--- src/rtl/key_scan_ctrl.sv ---
`timescale 1ns/1ps
// -----------------------------------------------------------------------------
// key_scan_ctrl
//   Synchronises and debounces KEY_NUM active-low mechanical push-buttons and
//   turns each one into clean, registered events for the LED/mode logic.
//
// Ports
//   sys_clk      in   system clock; all logic on the rising edge
//   sys_rst      in   asynchronous, active-high reset
//   key          in   [KEY_NUM] raw key pins, 0 = pressed, asynchronous
//   key_press    out  [KEY_NUM] one-cycle pulse per accepted press
//   key_release  out  [KEY_NUM] one-cycle pulse per accepted release
//   key_long     out  [KEY_NUM] one-cycle pulse when a held key reaches
//                               LONG_CYCLES cycles after its press
//   key_state    out  [KEY_NUM] debounced level, 1 = pressed
//
// Parameters
//   DEBOUNCE_CYCLES  stable synchronised samples needed to accept an edge (>= 2)
//   LONG_CYCLES      cycles accepted-down before key_long (> DEBOUNCE_CYCLES)
// -----------------------------------------------------------------------------
module key_scan_ctrl #(
  parameter int KEY_NUM         = 2,
  parameter int DEBOUNCE_CYCLES = 1_000_000,
  parameter int LONG_CYCLES     = 50_000_000
) (
  input  logic               sys_clk,
  input  logic               sys_rst,
  input  logic [KEY_NUM-1:0] key,
  output logic [KEY_NUM-1:0] key_press,
  output logic [KEY_NUM-1:0] key_release,
  output logic [KEY_NUM-1:0] key_long,
  output logic [KEY_NUM-1:0] key_state
);

  localparam int CNT_W = $clog2(LONG_CYCLES) + 1;
  localparam logic [CNT_W-1:0] DEB_LAST  = CNT_W'(DEBOUNCE_CYCLES - 1);
  localparam logic [CNT_W-1:0] LONG_LAST = CNT_W'(LONG_CYCLES - 1);

  typedef enum logic [2:0] {
    IDLE    = 3'd0,  // released, waiting for a low sample
    FILT_DN = 3'd1,  // counting stable low samples
    DOWN    = 3'd2,  // accepted pressed, counting towards long press
    HOLD    = 3'd3,  // pressed; long press issued or no longer possible
    FILT_UP = 3'd4   // counting stable high samples
  } state_t;

  // Two-flop synchroniser. Flops reset to 1 (released) so a key held
  // through reset is re-debounced rather than seen as an instant press.
  logic [KEY_NUM-1:0] sync1_q;
  logic [KEY_NUM-1:0] sync2_q;
  logic [KEY_NUM-1:0] k_sync;

  always_ff @(posedge sys_clk or posedge sys_rst) begin
    if (sys_rst) begin
      sync1_q <= '1;
      sync2_q <= '1;
    end else begin
      sync1_q <= key;
      sync2_q <= sync1_q;
    end
  end

  assign k_sync = sync2_q;

  // One independent debounce/long-press FSM per key.
  generate
    for (genvar gi = 0; gi < KEY_NUM; gi++) begin : g_key
      state_t           state_q, state_d;
      logic [CNT_W-1:0] cnt_q, cnt_d;
      logic             press_q, press_d;
      logic             release_q, release_d;
      logic             long_q, long_d;
      logic             level_q, level_d;

      always_comb begin
        state_d   = state_q;
        cnt_d     = cnt_q;
        press_d   = 1'b0;
        release_d = 1'b0;
        long_d    = 1'b0;
        level_d   = level_q;
        case (state_q)
          IDLE: begin
            if (!k_sync[gi]) begin
              state_d = FILT_DN;
              cnt_d   = CNT_W'(1);  // this low sample already counts
            end
          end
          FILT_DN: begin
            if (k_sync[gi]) begin
              state_d = IDLE;
              cnt_d   = '0;
            end else if (cnt_q == DEB_LAST) begin
              state_d = DOWN;
              cnt_d   = '0;
              press_d = 1'b1;
              level_d = 1'b1;
            end else begin
              cnt_d = cnt_q + CNT_W'(1);
            end
          end
          DOWN: begin
            if (k_sync[gi]) begin
              state_d = FILT_UP;
              cnt_d   = CNT_W'(1);
            end else if (cnt_q == LONG_LAST) begin
              state_d = HOLD;
              cnt_d   = '0;
              long_d  = 1'b1;
            end else begin
              cnt_d = cnt_q + CNT_W'(1);
            end
          end
          HOLD: begin
            if (k_sync[gi]) begin
              state_d = FILT_UP;
              cnt_d   = CNT_W'(1);
            end
          end
          FILT_UP: begin
            // A release glitch returns to HOLD, never DOWN, so the long-press
            // timer is not restarted and key_long cannot fire twice.
            if (!k_sync[gi]) begin
              state_d = HOLD;
              cnt_d   = '0;
            end else if (cnt_q == DEB_LAST) begin
              state_d   = IDLE;
              cnt_d     = '0;
              release_d = 1'b1;
              level_d   = 1'b0;
            end else begin
              cnt_d = cnt_q + CNT_W'(1);
            end
          end
          default: begin
            state_d = IDLE;
            cnt_d   = '0;
            level_d = 1'b0;
          end
        endcase
      end

      always_ff @(posedge sys_clk or posedge sys_rst) begin
        if (sys_rst) begin
          state_q   <= IDLE;
          cnt_q     <= '0;
          press_q   <= 1'b0;
          release_q <= 1'b0;
          long_q    <= 1'b0;
          level_q   <= 1'b0;
        end else begin
          state_q   <= state_d;
          cnt_q     <= cnt_d;
          press_q   <= press_d;
          release_q <= release_d;
          long_q    <= long_d;
          level_q   <= level_d;
        end
      end

      assign key_press[gi]   = press_q;
      assign key_release[gi] = release_q;
      assign key_long[gi]    = long_q;
      assign key_state[gi]   = level_q;
    end
  endgenerate

endmodule

--- config.mk ---
export PLATFORM = ihp-sg13g2
export DESIGN_NAME = key_scan_ctrl
export DESIGN_NICKNAME = d
export VERILOG_FILES = /design/src/rtl/key_scan_ctrl.sv
export SDC_FILE = /design/constraint.sdc
export NUM_CORES = 1
export LEC_CHECK = 0
export BUFFER_PORTS_ARGS = -buffer_cell sg13g2_buf_2
export CORE_MARGIN = 20
export CORE_UTILIZATION = 50
export DETAILED_ROUTE_END_ITERATION = 7
export PLACE_DENSITY = 0.68
export SETUP_SLACK_MARGIN = 0.05
export SYNTH_ARGS = -nofsm -noshare
export SYNTH_HDL_FRONTEND = slang
export SYNTH_SLANG_ARGS = --single-unit
--- constraint.sdc ---
create_clock -name sys_clk -period 1.9 [get_ports sys_clk]
set_input_delay 0.095 -clock sys_clk [delete_from_list [all_inputs] [get_ports sys_clk]]
set_output_delay 0.095 -clock sys_clk [all_outputs]
set_load 0.02 [all_outputs]
==> run_results.csv, run 1 <==
group,metric,value,unit
status,outcome,"complete, but fails checks",
status,violations,"fanout limit",
worst_setup_path,crit_type,"register to register",
detailed_routing,wl_per_cell,22.6,um
detailed_routing,avgViaCountPerCell,6.50,
detailed_routing,drc,0,
timing,drv_fanout,1,
final_layout,area_growth_syn_to_layout,5.62,%
detailed_routing,vias,3113,
detailed_routing,drtIter0Drc,184,
timing,finalClockSkew,0.00208,ns
worst_setup_path,crit_fanout,8,
detailed_routing,firstDrtPassIters,4,
clocking,cts_resized,0,
detailed_routing,wl_metal2,6110,um
worst_setup_path,cp_data_arrival_time,1.78,ns
clocking,postCtsSetupBuffers,0,
detailed_routing,top_layer,"Metal4",
detailed_routing,ant_nets,0,
clocking,cts_root_buf,"buf_4",
die,die_width,161,um
clocking,insertion_delay,0.33,ns
worst_setup_path,reg2reg_from,"g_key[0].cnt_q[7]$_DFFE_PP0P_",
placed_design,placed_area,7240,um2
synthesis,synth-compound-area-share,7.46,%
run,drv_cap,0,
final_layout,mostFrequentLayoutCell,"dfrbpq_1",
power_and_ir_drop,seqPwrFrac,59.2,%
clocking,tritoncts,"done",
worst_setup_path,r2r_end,"g_key[0].cnt_q[21]$_DFFE_PP0P_",
synthesis,ys_seq_area_share,48.3,%
synthesis,synth_area,7300,um2
global_route,grt_pass1_wl,18200,um
final_layout,drive_above_1_share,9.19,%
timing,slew-limit-headroom,85.1,%
final_layout,diodes,0,
synthesis,yosys.area_share.xor_xnor,7.96,%
die,dieArea,25900,um2
synthesis,synth-seq-cells,72,
clocking,clock-sinks,72,
power_and_ir_drop,p_switching,0.741,mW
synthesis,synth_cell_types,38,
final_layout,final_area,7710,um2
timing,finalHoldViolations,0,
worst_setup_path,crit_family,"simple AND/OR/NAND/NOR gates",
global_route,grt_start_max_net_pins,17,
timing,fin_setup_tns,0,ns
clocking,cts_hold_buf,2,
timing,worst_slew_pin_slew,0.374,ns
clocking,cts_max_level,4,
worst_setup_path,r2r_cells,6,
worst_setup_path,startpoint,"g_key[0].cnt_q[7]$_DFFE_PP0P_",
power_and_ir_drop,switching_share,20.1,%
die,initial_core_util,51.7,%
timing,period_share,82.3,%
power_and_ir_drop,p_int,2.94,mW
worst_setup_path,worstPathRequired,2.12,ns
synthesis,ys.flop_type,"dfrbpq_1",
final_layout,final_nets,477,
global_route,antenna_found_initial,0,
worst_setup_path,start_kind,"register",
placed_design,portBuffers,11,
power_and_ir_drop,power_density,478,nW/um2
worst_setup_path,cp_num_buf_inv,0,
power_and_ir_drop,power_frac_comb,12.2,%
synthesis,ys_warn_count,1,
synthesis,avgSynthCellArea,16.2,um2
worst_setup_path,end_kind,"register",
global_route,grt_pass1_vias,3089,
synthesis,netlist_instances,449,
hold_path,hp-class,"input port to asynchronous set/reset pin",
die,ioPinCount,12,
detailed_routing,wl_metal4,239,um
synthesis,synth.mux.area_fraction,0.497,%
global_route,overflow,0,
timing,drv_slew,0,
synthesis,synthesis.nets,453,
timing,hold_ws,0.105,ns
synthesis,synth-simple-area-share,29.8,%
worst_setup_path,r2r_slack,0.34,ns
detailed_routing,drt-total-wl,10800,um
global_route,track_usage,6.02,%
timing,setup_viol,0,
timing,rsz0062_at_grt,"false",
final_layout,layout_common_cells,"72 x dfrbpq_1, 61 x nor2_1, 37 x nand2_1",
clocking,cts-buffers-inserted,17,
synthesis,synth_comb_area_leader,"simple AND/OR/NAND/NOR gates",
worst_setup_path,path_cells,"nor4_1 > nand4_1 > or4_1 > a22oi_1 > o21ai_1 > a21o_1",
clocking,path_clk_slew,0.03,ns
power_and_ir_drop,vdd_drop_max,5690,uV
placed_design,place_congestion,0.516,
detailed_routing,wl_metal3,4480,um
die,fp.dieH,161,um
die,num_tap_cells,0,
worst_setup_path,critPathSlowestCell,"or4_1",
power_and_ir_drop,clkPwrFrac,28.6,%
placed_design,post-dp-hpwl,8230,um
timing,fmax,639,MHz
die,core-area,14100,um2
timing,period_minus_slack,1.56,ns
die,row_count,31,
power_and_ir_drop,cellLeakagePower,435,nW
clocking,cts_max_path_buffers,2,
worst_setup_path,critPathMaxStageDelay,0.29,ns
-- flip-flops by register name, summed over array words and instances, names as in the netlist --
register         count
g_key.cnt_q         54
g_key.level_q        2
g_key.long_q         2
g_key.press_q        2
g_key.release_q      2
g_key.state_q        6
k_sync               2
sync1_q              2
-- per-stage QoR --
stage                     setup slack, ns  std cells  utilization [%]  power, mW
after floorplan                     0.343        449                -       2.60
after global placement              0.394        452             51.3       2.64
after detailed placement            0.359        452             51.3       2.65
after CTS                           0.348        479             54.6       3.71
after global routing                0.223        479             54.6       3.84
final                               0.336        479             54.6       3.68
-- area by class of cell --
| cell class | instances | area (um2) |
|---|---|---|
| Clock buffer | 17 | 392 |
| Clock inverter | 8 | 43.5 |
| Fill cell | 780 | 6410 |
| Inverter | 14 | 76.2 |
| Multi-Input combinational cell | 328 | 3340 |
| Sequential cell | 72 | 3530 |
| Timing Repair Buffer | 40 | 330 |
-- synthesized netlist by cell type (10+ instances only) --
cell type	n	share of area, %
dfrbpq_1	72	48
nor2_1	61	6.1
nand2_1	37	3.7
nand3_1	25	3.1
xor2_1	25	5.0
buf_1	21	2.1
o21ai_1	19	2.4
a21oi_1	17	2.1
xnor2_1	15	3.0
inv_1	14	1.0
nand4_1	14	2.1
nor3_1	14	1.7
nor4_1	11	1.6
a21o_1	10	1.7
and2_1	10	1.2
-- worst reg2reg max path: cells and delay by family (launching register included) --
kind            cells  stage delay [ns]
compound gates      3             0.56
flops               1             0.21
simple gates        3             0.68
-- how the worst max path moves through the flow --
stage / to / slack (ns) / cells past startpoint
2_1_floorplan: g_key[0].cnt_q[0]$_DFFE_PP0P_ / 0.34 / 1
3_3_place_gp: g_key[1].cnt_q[14]$_DFFE_PP0P_ / 0.39 / 6
3_5_place_dp: g_key[0].cnt_q[21]$_DFFE_PP0P_ / 0.36 / 6
4_1_cts: g_key[0].cnt_q[21]$_DFFE_PP0P_ / 0.35 / 6
5_1_grt: g_key[1].cnt_q[14]$_DFFE_PP0P_ / 0.22 / 6
6_report: g_key[0].cnt_q[21]$_DFFE_PP0P_ / 0.34 / 6
-- power groups by stage --
| stage | clock network [mW] | logic [mW] | registers [mW] |
|---|---|---|---|
| after floorplan | 0 | 0.421 | 2.18 |
| after global placement | 0 | 0.446 | 2.20 |
| after detailed placement | 0 | 0.447 | 2.20 |
| after CTS | 1.08 | 0.453 | 2.18 |
| after global routing | 1.15 | 0.504 | 2.19 |
| final | 1.05 | 0.449 | 2.18 |
-- kinds of logic (layout without fill, tap and decap cells) --
family / after synthesis / in the layout
buffers and inverters: 49 / 79
AND/OR/NAND/NOR: 233 / 233
AO/OA/AOI/OAI: 53 / 53
flip-flops: 72 / 72
multiplexers: 2 / 2
XOR/XNOR: 40 / 40
-- metal layers --
metal | track usage (%) | vias to the layer above
Metal1 | - | 1641
Metal4 | 0 | 0
Metal3 | 9.10 | 56
Metal2 | 15.8 | 1416
Metal5 | 0 | -
(Power assumes the default switching activity.)
==> inputs of run 2 (changes only) <==
- ABC_AREA: unset -> 1
- PLACE_DENSITY: 0.68 -> 0.71
- clock period: 1.9 -> 1.4 ns (I/O delays scaled with it)
==> run_results.csv, run 2 <==
group,metric,value,unit
detailed_routing,vias,3536,
power_and_ir_drop,cellLeakagePower,355,nW
timing,rsz0062_at_grt,"true",
placed_design,placed_area,7160,um2
worst_setup_path,worstPathRequired,1.62,ns
worst_setup_path,crit_fanout,5,
worst_setup_path,end_kind,"register",
final_layout,largest_register_ff_count,54,
timing,drv_fanout,1,
clocking,path_clk_slew,0.03,ns
final_layout,drive_above_1_share,21.3,%
worst_setup_path,start_kind,"register",
clocking,insertion_delay,0.33,ns
timing,finalHoldViolations,0,
timing,period_share,98.8,%
die,num_tap_cells,0,
synthesis,synth-seq-cells,72,
detailed_routing,wl_per_cell,19.9,um
timing,setup_viol,0,
die,dieArea,24500,um2
placed_design,place_congestion,0.471,
synthesis,synth_area,6790,um2
final_layout,diodes,0,
final_layout,final_nets,595,
die,fp.dieH,157,um
worst_setup_path,crit_type,"register to register",
global_route,track_usage,6.53,%
final_layout,mostFrequentLayoutCell,"inv_1",
synthesis,ys.flop_type,"dfrbpq_1",
clocking,cts_root_buf,"buf_4",
detailed_routing,ant_nets,0,
global_route,antenna_found_initial,0,
clocking,cts-buffers-inserted,17,
global_route,grt_pass1_wl,18500,um
timing,fmax,723,MHz
global_route,overflow,0,
timing,fin_setup_tns,0,ns
detailed_routing,avgViaCountPerCell,5.92,
synthesis,ys_seq_area_share,52.0,%
hold_path,hp-class,"register to register",
detailed_routing,drc,0,
synthesis,ys_warn_count,1,
synthesis,yosysTopAreaCell,"dfrbpq_1",
timing,slew-limit-headroom,90.7,%
run,drv_cap,0,
power_and_ir_drop,power_density,689,nW/um2
global_route,grt_start_max_net_pins,17,
worst_setup_path,cp_data_arrival_time,1.60,ns
synthesis,synthesis.nets,482,
final_layout,ff_latch_area,3570,um2
timing,worst_slew_pin_slew,0.232,ns
timing,hold_ws,0.191,ns
timing,drv_slew,0,
status,violations,"fanout limit",
synthesis,yosysMostFrequentCell,"inv_1",
placed_design,pre_cts_slack,-0.0122,ns
detailed_routing,firstDrtPassIters,4,
synthesis,synth_top_area_share,52.0,%
final_layout,largest-register,"g_key.cnt_q",
synthesis,synth_cell_types,26,
power_and_ir_drop,vdd_drop_max,9650,uV
detailed_routing,drt-total-wl,11900,um
placed_design,post-dp-hpwl,8270,um
synthesis,avgSynthCellArea,14.2,um2
die,row_count,30,
die,core-area,13200,um2
placed_design,portBuffers,11,
die,ioPinCount,12,
power_and_ir_drop,total_power,5.68,mW
clocking,clock-sinks,72,
synthesis,synth_area_leaders,"dfrbpq_1 52%, nor2_1 8.0%, nand2_1 6.7%",
final_layout,layout_common_cells,"79 x inv_1, 74 x buf_1, 59 x nor2_1",
final_layout,nFillCells,670,
timing,fin_ws,0.0168,ns
synthesis,synthTopCellsByCount,"79 x inv_1, 75 x nor2_1, 72 x dfrbpq_1",
clocking,tritoncts,"done",
final_layout,multi_input_area,2910,um2
die,initial_core_util,51.5,%
timing,finalClockSkew,0.00358,ns
synthesis,netlist_instances,478,
timing,period_minus_slack,1.38,ns
final_layout,final_area,8240,um2
clocking,cts_max_path_buffers,2,
detailed_routing,drtIter0Drc,219,
final_layout,area_growth_syn_to_layout,21.4,%
clocking,cts_max_level,4,
die,die_width,157,um
final_layout,reg_top3,"g_key.cnt_q (54), g_key.state_q (6)",
global_route,grt_pass1_vias,3369,
status,outcome,"complete, but fails checks",
run 2: changes by cell type after synthesis, sizes merged, moves of 9 or more:
cell and delta:
xnor2 -13, inv +66, or2 -9, a21o -9
buf -23, nor3 +32, nor2 +15, nand2 +27
and4 -9, xor2 -25
run 2: worst max-delay path: stages (launching register included):
cell,delay [ns]
dfrbpq_1,0.18
inv_1,0.05
nor3_2,0.11
nand3_1,0.09
buf_4,0.11
nor3_2,0.14
buf_2,0.13
nand2_2,0.10
nor4_2,0.19
nand2_1,0.09
nor2b_1,0.08
run 2: final timing paths:
check	start	endpoint	cells after the start	slack, ns
worst max-delay path	g_key[0].cnt_q[1]$_DFFE_PP0P_	g_key[0].cnt_q[19]$_DFFE_PP0P_	10	0.02
worst min-delay path	sync1_q[0]$_DFF_PP1_	k_sync[0]$_DFF_PP1_	0	0.19
worst max register to register	g_key[0].cnt_q[1]$_DFFE_PP0P_	g_key[0].cnt_q[19]$_DFFE_PP0P_	10	0.02
worst min register to register	sync1_q[0]$_DFF_PP1_	k_sync[0]$_DFF_PP1_	0	0.19
max in group asynchronous	sys_rst	g_key[0].release_q$_DFF_PP0_	6	0.44
min in group asynchronous	sys_rst	g_key[0].cnt_q[6]$_DFFE_PP0P_	3	0.37
run 2: logic make-up after synthesis:
| group | Yosys count | synth area share [%] |
|---|---|---|
| buffers and inverters | 92 | 7.83 |
| xor gates and xnor gates | 2 | 0.428 |
| AOI/OAI and AO/OA | 52 | 7.27 |
| DFF | 72 | 52.0 |
| and+or+nand+nor | 260 | 32.5 |
run 2: what timing repair did:
item                                    4_1_cts  5_1_grt
endpoints found under the setup margin       10       51
pin swaps                                     1       33
hold buffers                                  3        0
resized for setup                             2       80
endpoints found under the hold margin         6        0
setup buffers                                 6       38
run 2: layer usage:
| layer | track usage [%] | wire [um] | vias to the layer above |
|---|---|---|---|
| Metal4 | 0 | 567 | 4 |
| Metal1 | - | - | 1845 |
| Metal5 | 0 | 45 | - |
| Metal3 | 10.8 | 5220 | 108 |
| Metal2 | 15.9 | 6060 | 1579 |
run 2: final cells by class:
type                            count  share of cell area [%]
Sequential cell                    72                    43.3
Clock buffer                       17                    4.76
Multi-Input combinational cell    314                    35.3
Timing Repair Buffer              106                    10.6
Inverter                           80                    5.57
Clock inverter                      8                   0.528
run 2: where the power goes:
group          internal, mW  switching, mW
Combinational         0.424          0.758
Clock                 0.877          0.551
Sequential             3.00         0.0752
run 2: metrics by stage:
step / instances / utilization [%]
final: 597 / 62.6
after global routing: 597 / 62.6
after CTS: 559 / 58.5
after detailed placement: 525 / 54.3
after global placement: 523 / 54.2
after floorplan: 478 / -
==> inputs of run 3 (changes only) <==
- ABC_AREA: 1 -> unset
- CORE_UTILIZATION: 50 -> 55
- PLACE_DENSITY: 0.71 -> 0.77
==> run_results.csv, run 3 (same netlist as run 1, synthesis figures left out) <==
group,metric,value,unit
status,outcome,"complete, but fails checks",
status,violations,"fanout limit",
timing,fin_ws,0.0248,ns
detailed_routing,vias,3388,
detailed_routing,drt-total-wl,12100,um
final_layout,nFillCells,593,
worst_setup_path,crit_type,"register to register",
detailed_routing,drtIter0Drc,174,
timing,fin_setup_tns,0,ns
final_layout,layout_common_cells,"67 x buf_1, 59 x nor2_1, 51 x dfrbpq_1",
timing,drv_fanout,1,
final_layout,area_growth_syn_to_layout,13.2,%
timing,period_minus_slack,1.38,ns
worst_setup_path,start_kind,"register",
final_layout,largest_register_ff_count,54,
final_layout,reg_top3,"g_key.cnt_q (54), g_key.state_q (6)",
worst_setup_path,cp_data_arrival_time,1.58,ns
global_route,antenna_found_initial,0,
placed_design,post-dp-hpwl,8890,um
power_and_ir_drop,p_switching,1.05,mW
die,die_width,155,um
die,fp.dieH,155,um
final_layout,largest-register,"g_key.cnt_q",
placed_design,portBuffers,11,
global_route,overflow,0,
power_and_ir_drop,cellLeakagePower,318,nW
timing,finalClockSkew,0.00485,ns
die,initial_core_util,58.0,%
timing,finalHoldViolations,0,
power_and_ir_drop,p_int,4.07,mW
power_and_ir_drop,clkPwrFrac,28.1,%
global_route,grt_pass1_vias,3250,
final_layout,finalNonFillerCells,531,
power_and_ir_drop,switching_share,20.5,%
clocking,path_clk_slew,0.04,ns
clocking,insertion_delay,0.33,ns
timing,worst_slew_pin_slew,0.308,ns
detailed_routing,drc,0,
die,dieArea,24100,um2
die,ioPinCount,12,
worst_setup_path,critPathMaxStageDelay,0.24,ns
timing,slew-limit-headroom,87.7,%
timing,fmax,727,MHz
worst_setup_path,crit_fanout,5,
detailed_routing,ant_nets,0,
worst_setup_path,critical_path.most_common_cell,"nand4_1",
timing,rsz0062_at_grt,"true",
final_layout,mostFrequentLayoutCell,"buf_1",
clocking,cts_max_level,4,
power_and_ir_drop,seqPwrFrac,57.9,%
placed_design,pre_cts_slack,0.0267,ns
hold_path,hp-class,"input port to asynchronous set/reset pin",
worst_setup_path,critPathSlowestCell,"nand4_1",
timing,period_share,98.2,%
timing,drv_slew,0,
power_and_ir_drop,vdd_drop_max,10300,uV
final_layout,diodes,0,
worst_setup_path,end_kind,"register",
die,core-area,12600,um2
power_and_ir_drop,total_power,5.12,mW
detailed_routing,firstDrtPassIters,4,
worst_setup_path,worstPathRequired,1.61,ns
power_and_ir_drop,power_density,620,nW/um2
clocking,clock-sinks,72,
placed_design,place_congestion,0.459,
global_route,grt_start_max_net_pins,17,
clocking,cts_max_path_buffers,2,
worst_setup_path,path_cells,"nand4_1 > nor4_2 > nand4_1 > buf_1 > and2_1 > nor3_2 > nor2_1",
detailed_routing,wl_per_cell,22.7,um
die,row_count,29,
timing,setup_viol,0,
die,num_tap_cells,0,
clocking,cts-buffers-inserted,17,
final_layout,final_util,65.7,%
clocking,cts_root_buf,"buf_4",
detailed_routing,avgViaCountPerCell,6.38,
global_route,track_usage,6.93,%
final_layout,final_nets,529,
power_and_ir_drop,power_frac_comb,14.0,%
placed_design,dp.cells,489,
final_layout,drive_above_1_share,17.1,%
run,drv_cap,0,
clocking,tritoncts,"done",
global_route,grt_pass1_wl,19200,um
run 3: routing by layer:
metal | global-route usage [%] | share of wire, % | up-vias | wire length [um]
Metal5 | 0 | 0.60 | - | 72
Metal3 | 10.1 | 40 | 111 | 4770
Metal4 | 0.480 | 5.5 | 6 | 665
Metal1 | - | - | 1742 | -
Metal2 | 18.1 | 54 | 1529 | 6550
run 3: worst max-delay path, delay by kind of cell, from the launching register on:
family / cells / cell delay (ns)
buffers and inverters: 1 / 0.13
and+or+nand+nor: 6 / 0.93
DFF: 1 / 0.19
run 3: area by class of cell:
| type | count | area, um2 | area share (%) |
|---|---|---|---|
| multi-input cells | 328 | 3420 | 41.4 |
| inverters | 14 | 78.0 | 0.945 |
| repair buffers | 92 | 764 | 9.25 |
| flip-flops and latches | 72 | 3570 | 43.2 |
| clock inverters | 8 | 43.5 | 0.527 |
| clock buffers | 17 | 392 | 4.75 |
run 3: power by group through the flow:
stage | Sequential (mW) | Combinational, mW | Clock [mW]
3_3_place_gp | 2.98 | 0.670 | 0
5_1_grt | 2.97 | 0.779 | 1.56
6_report | 2.97 | 0.718 | 1.44
2_1_floorplan | 2.96 | 0.572 | 0
4_1_cts | 2.95 | 0.707 | 1.47
3_5_place_dp | 2.98 | 0.691 | 0
run 3: timing repair:
| item | 4_1_cts | 5_1_grt |
|---|---|---|
| pin swaps | 4 | 29 |
| hold endpoints to repair | 2 | 0 |
| endpoints found under the setup margin | 6 | 38 |
| hold buffers | 2 | 0 |
| setup buffers | 1 | 14 |
| resized for setup | 1 | 41 |
run 3: path summary, 6_finish.rpt:
check | from | to | slack (ns) | cells past startpoint
max | g_key[1].cnt_q[4]$_DFFE_PP0P_ | g_key[1].cnt_q[12]$_DFFE_PP0P_ | 0.02 | 7
min | sys_rst | g_key[0].state_q[0]$_DFFE_PP0P_ | 0.02 | 2
max reg2reg | g_key[1].cnt_q[4]$_DFFE_PP0P_ | g_key[1].cnt_q[12]$_DFFE_PP0P_ | 0.02 | 7
min reg2reg | sync1_q[0]$_DFF_PP1_ | k_sync[0]$_DFF_PP1_ | 0.19 | 0
max in group asynchronous | sys_rst | k_sync[1]$_DFF_PP1_ | 0.77 | 6
min in group sys_clk | sync1_q[0]$_DFF_PP1_ | k_sync[0]$_DFF_PP1_ | 0.19 | 0
run 3: through the flow:
stage | hold WS, ns | cell area [um2]
floorplan | 0.121 | 7300
global placement | 0.177 | 7520
detailed placement | 0.182 | 7540
CTS | 0.0120 | 8020
global route | 0.00409 | 8260
finish | 0.0192 | 8260
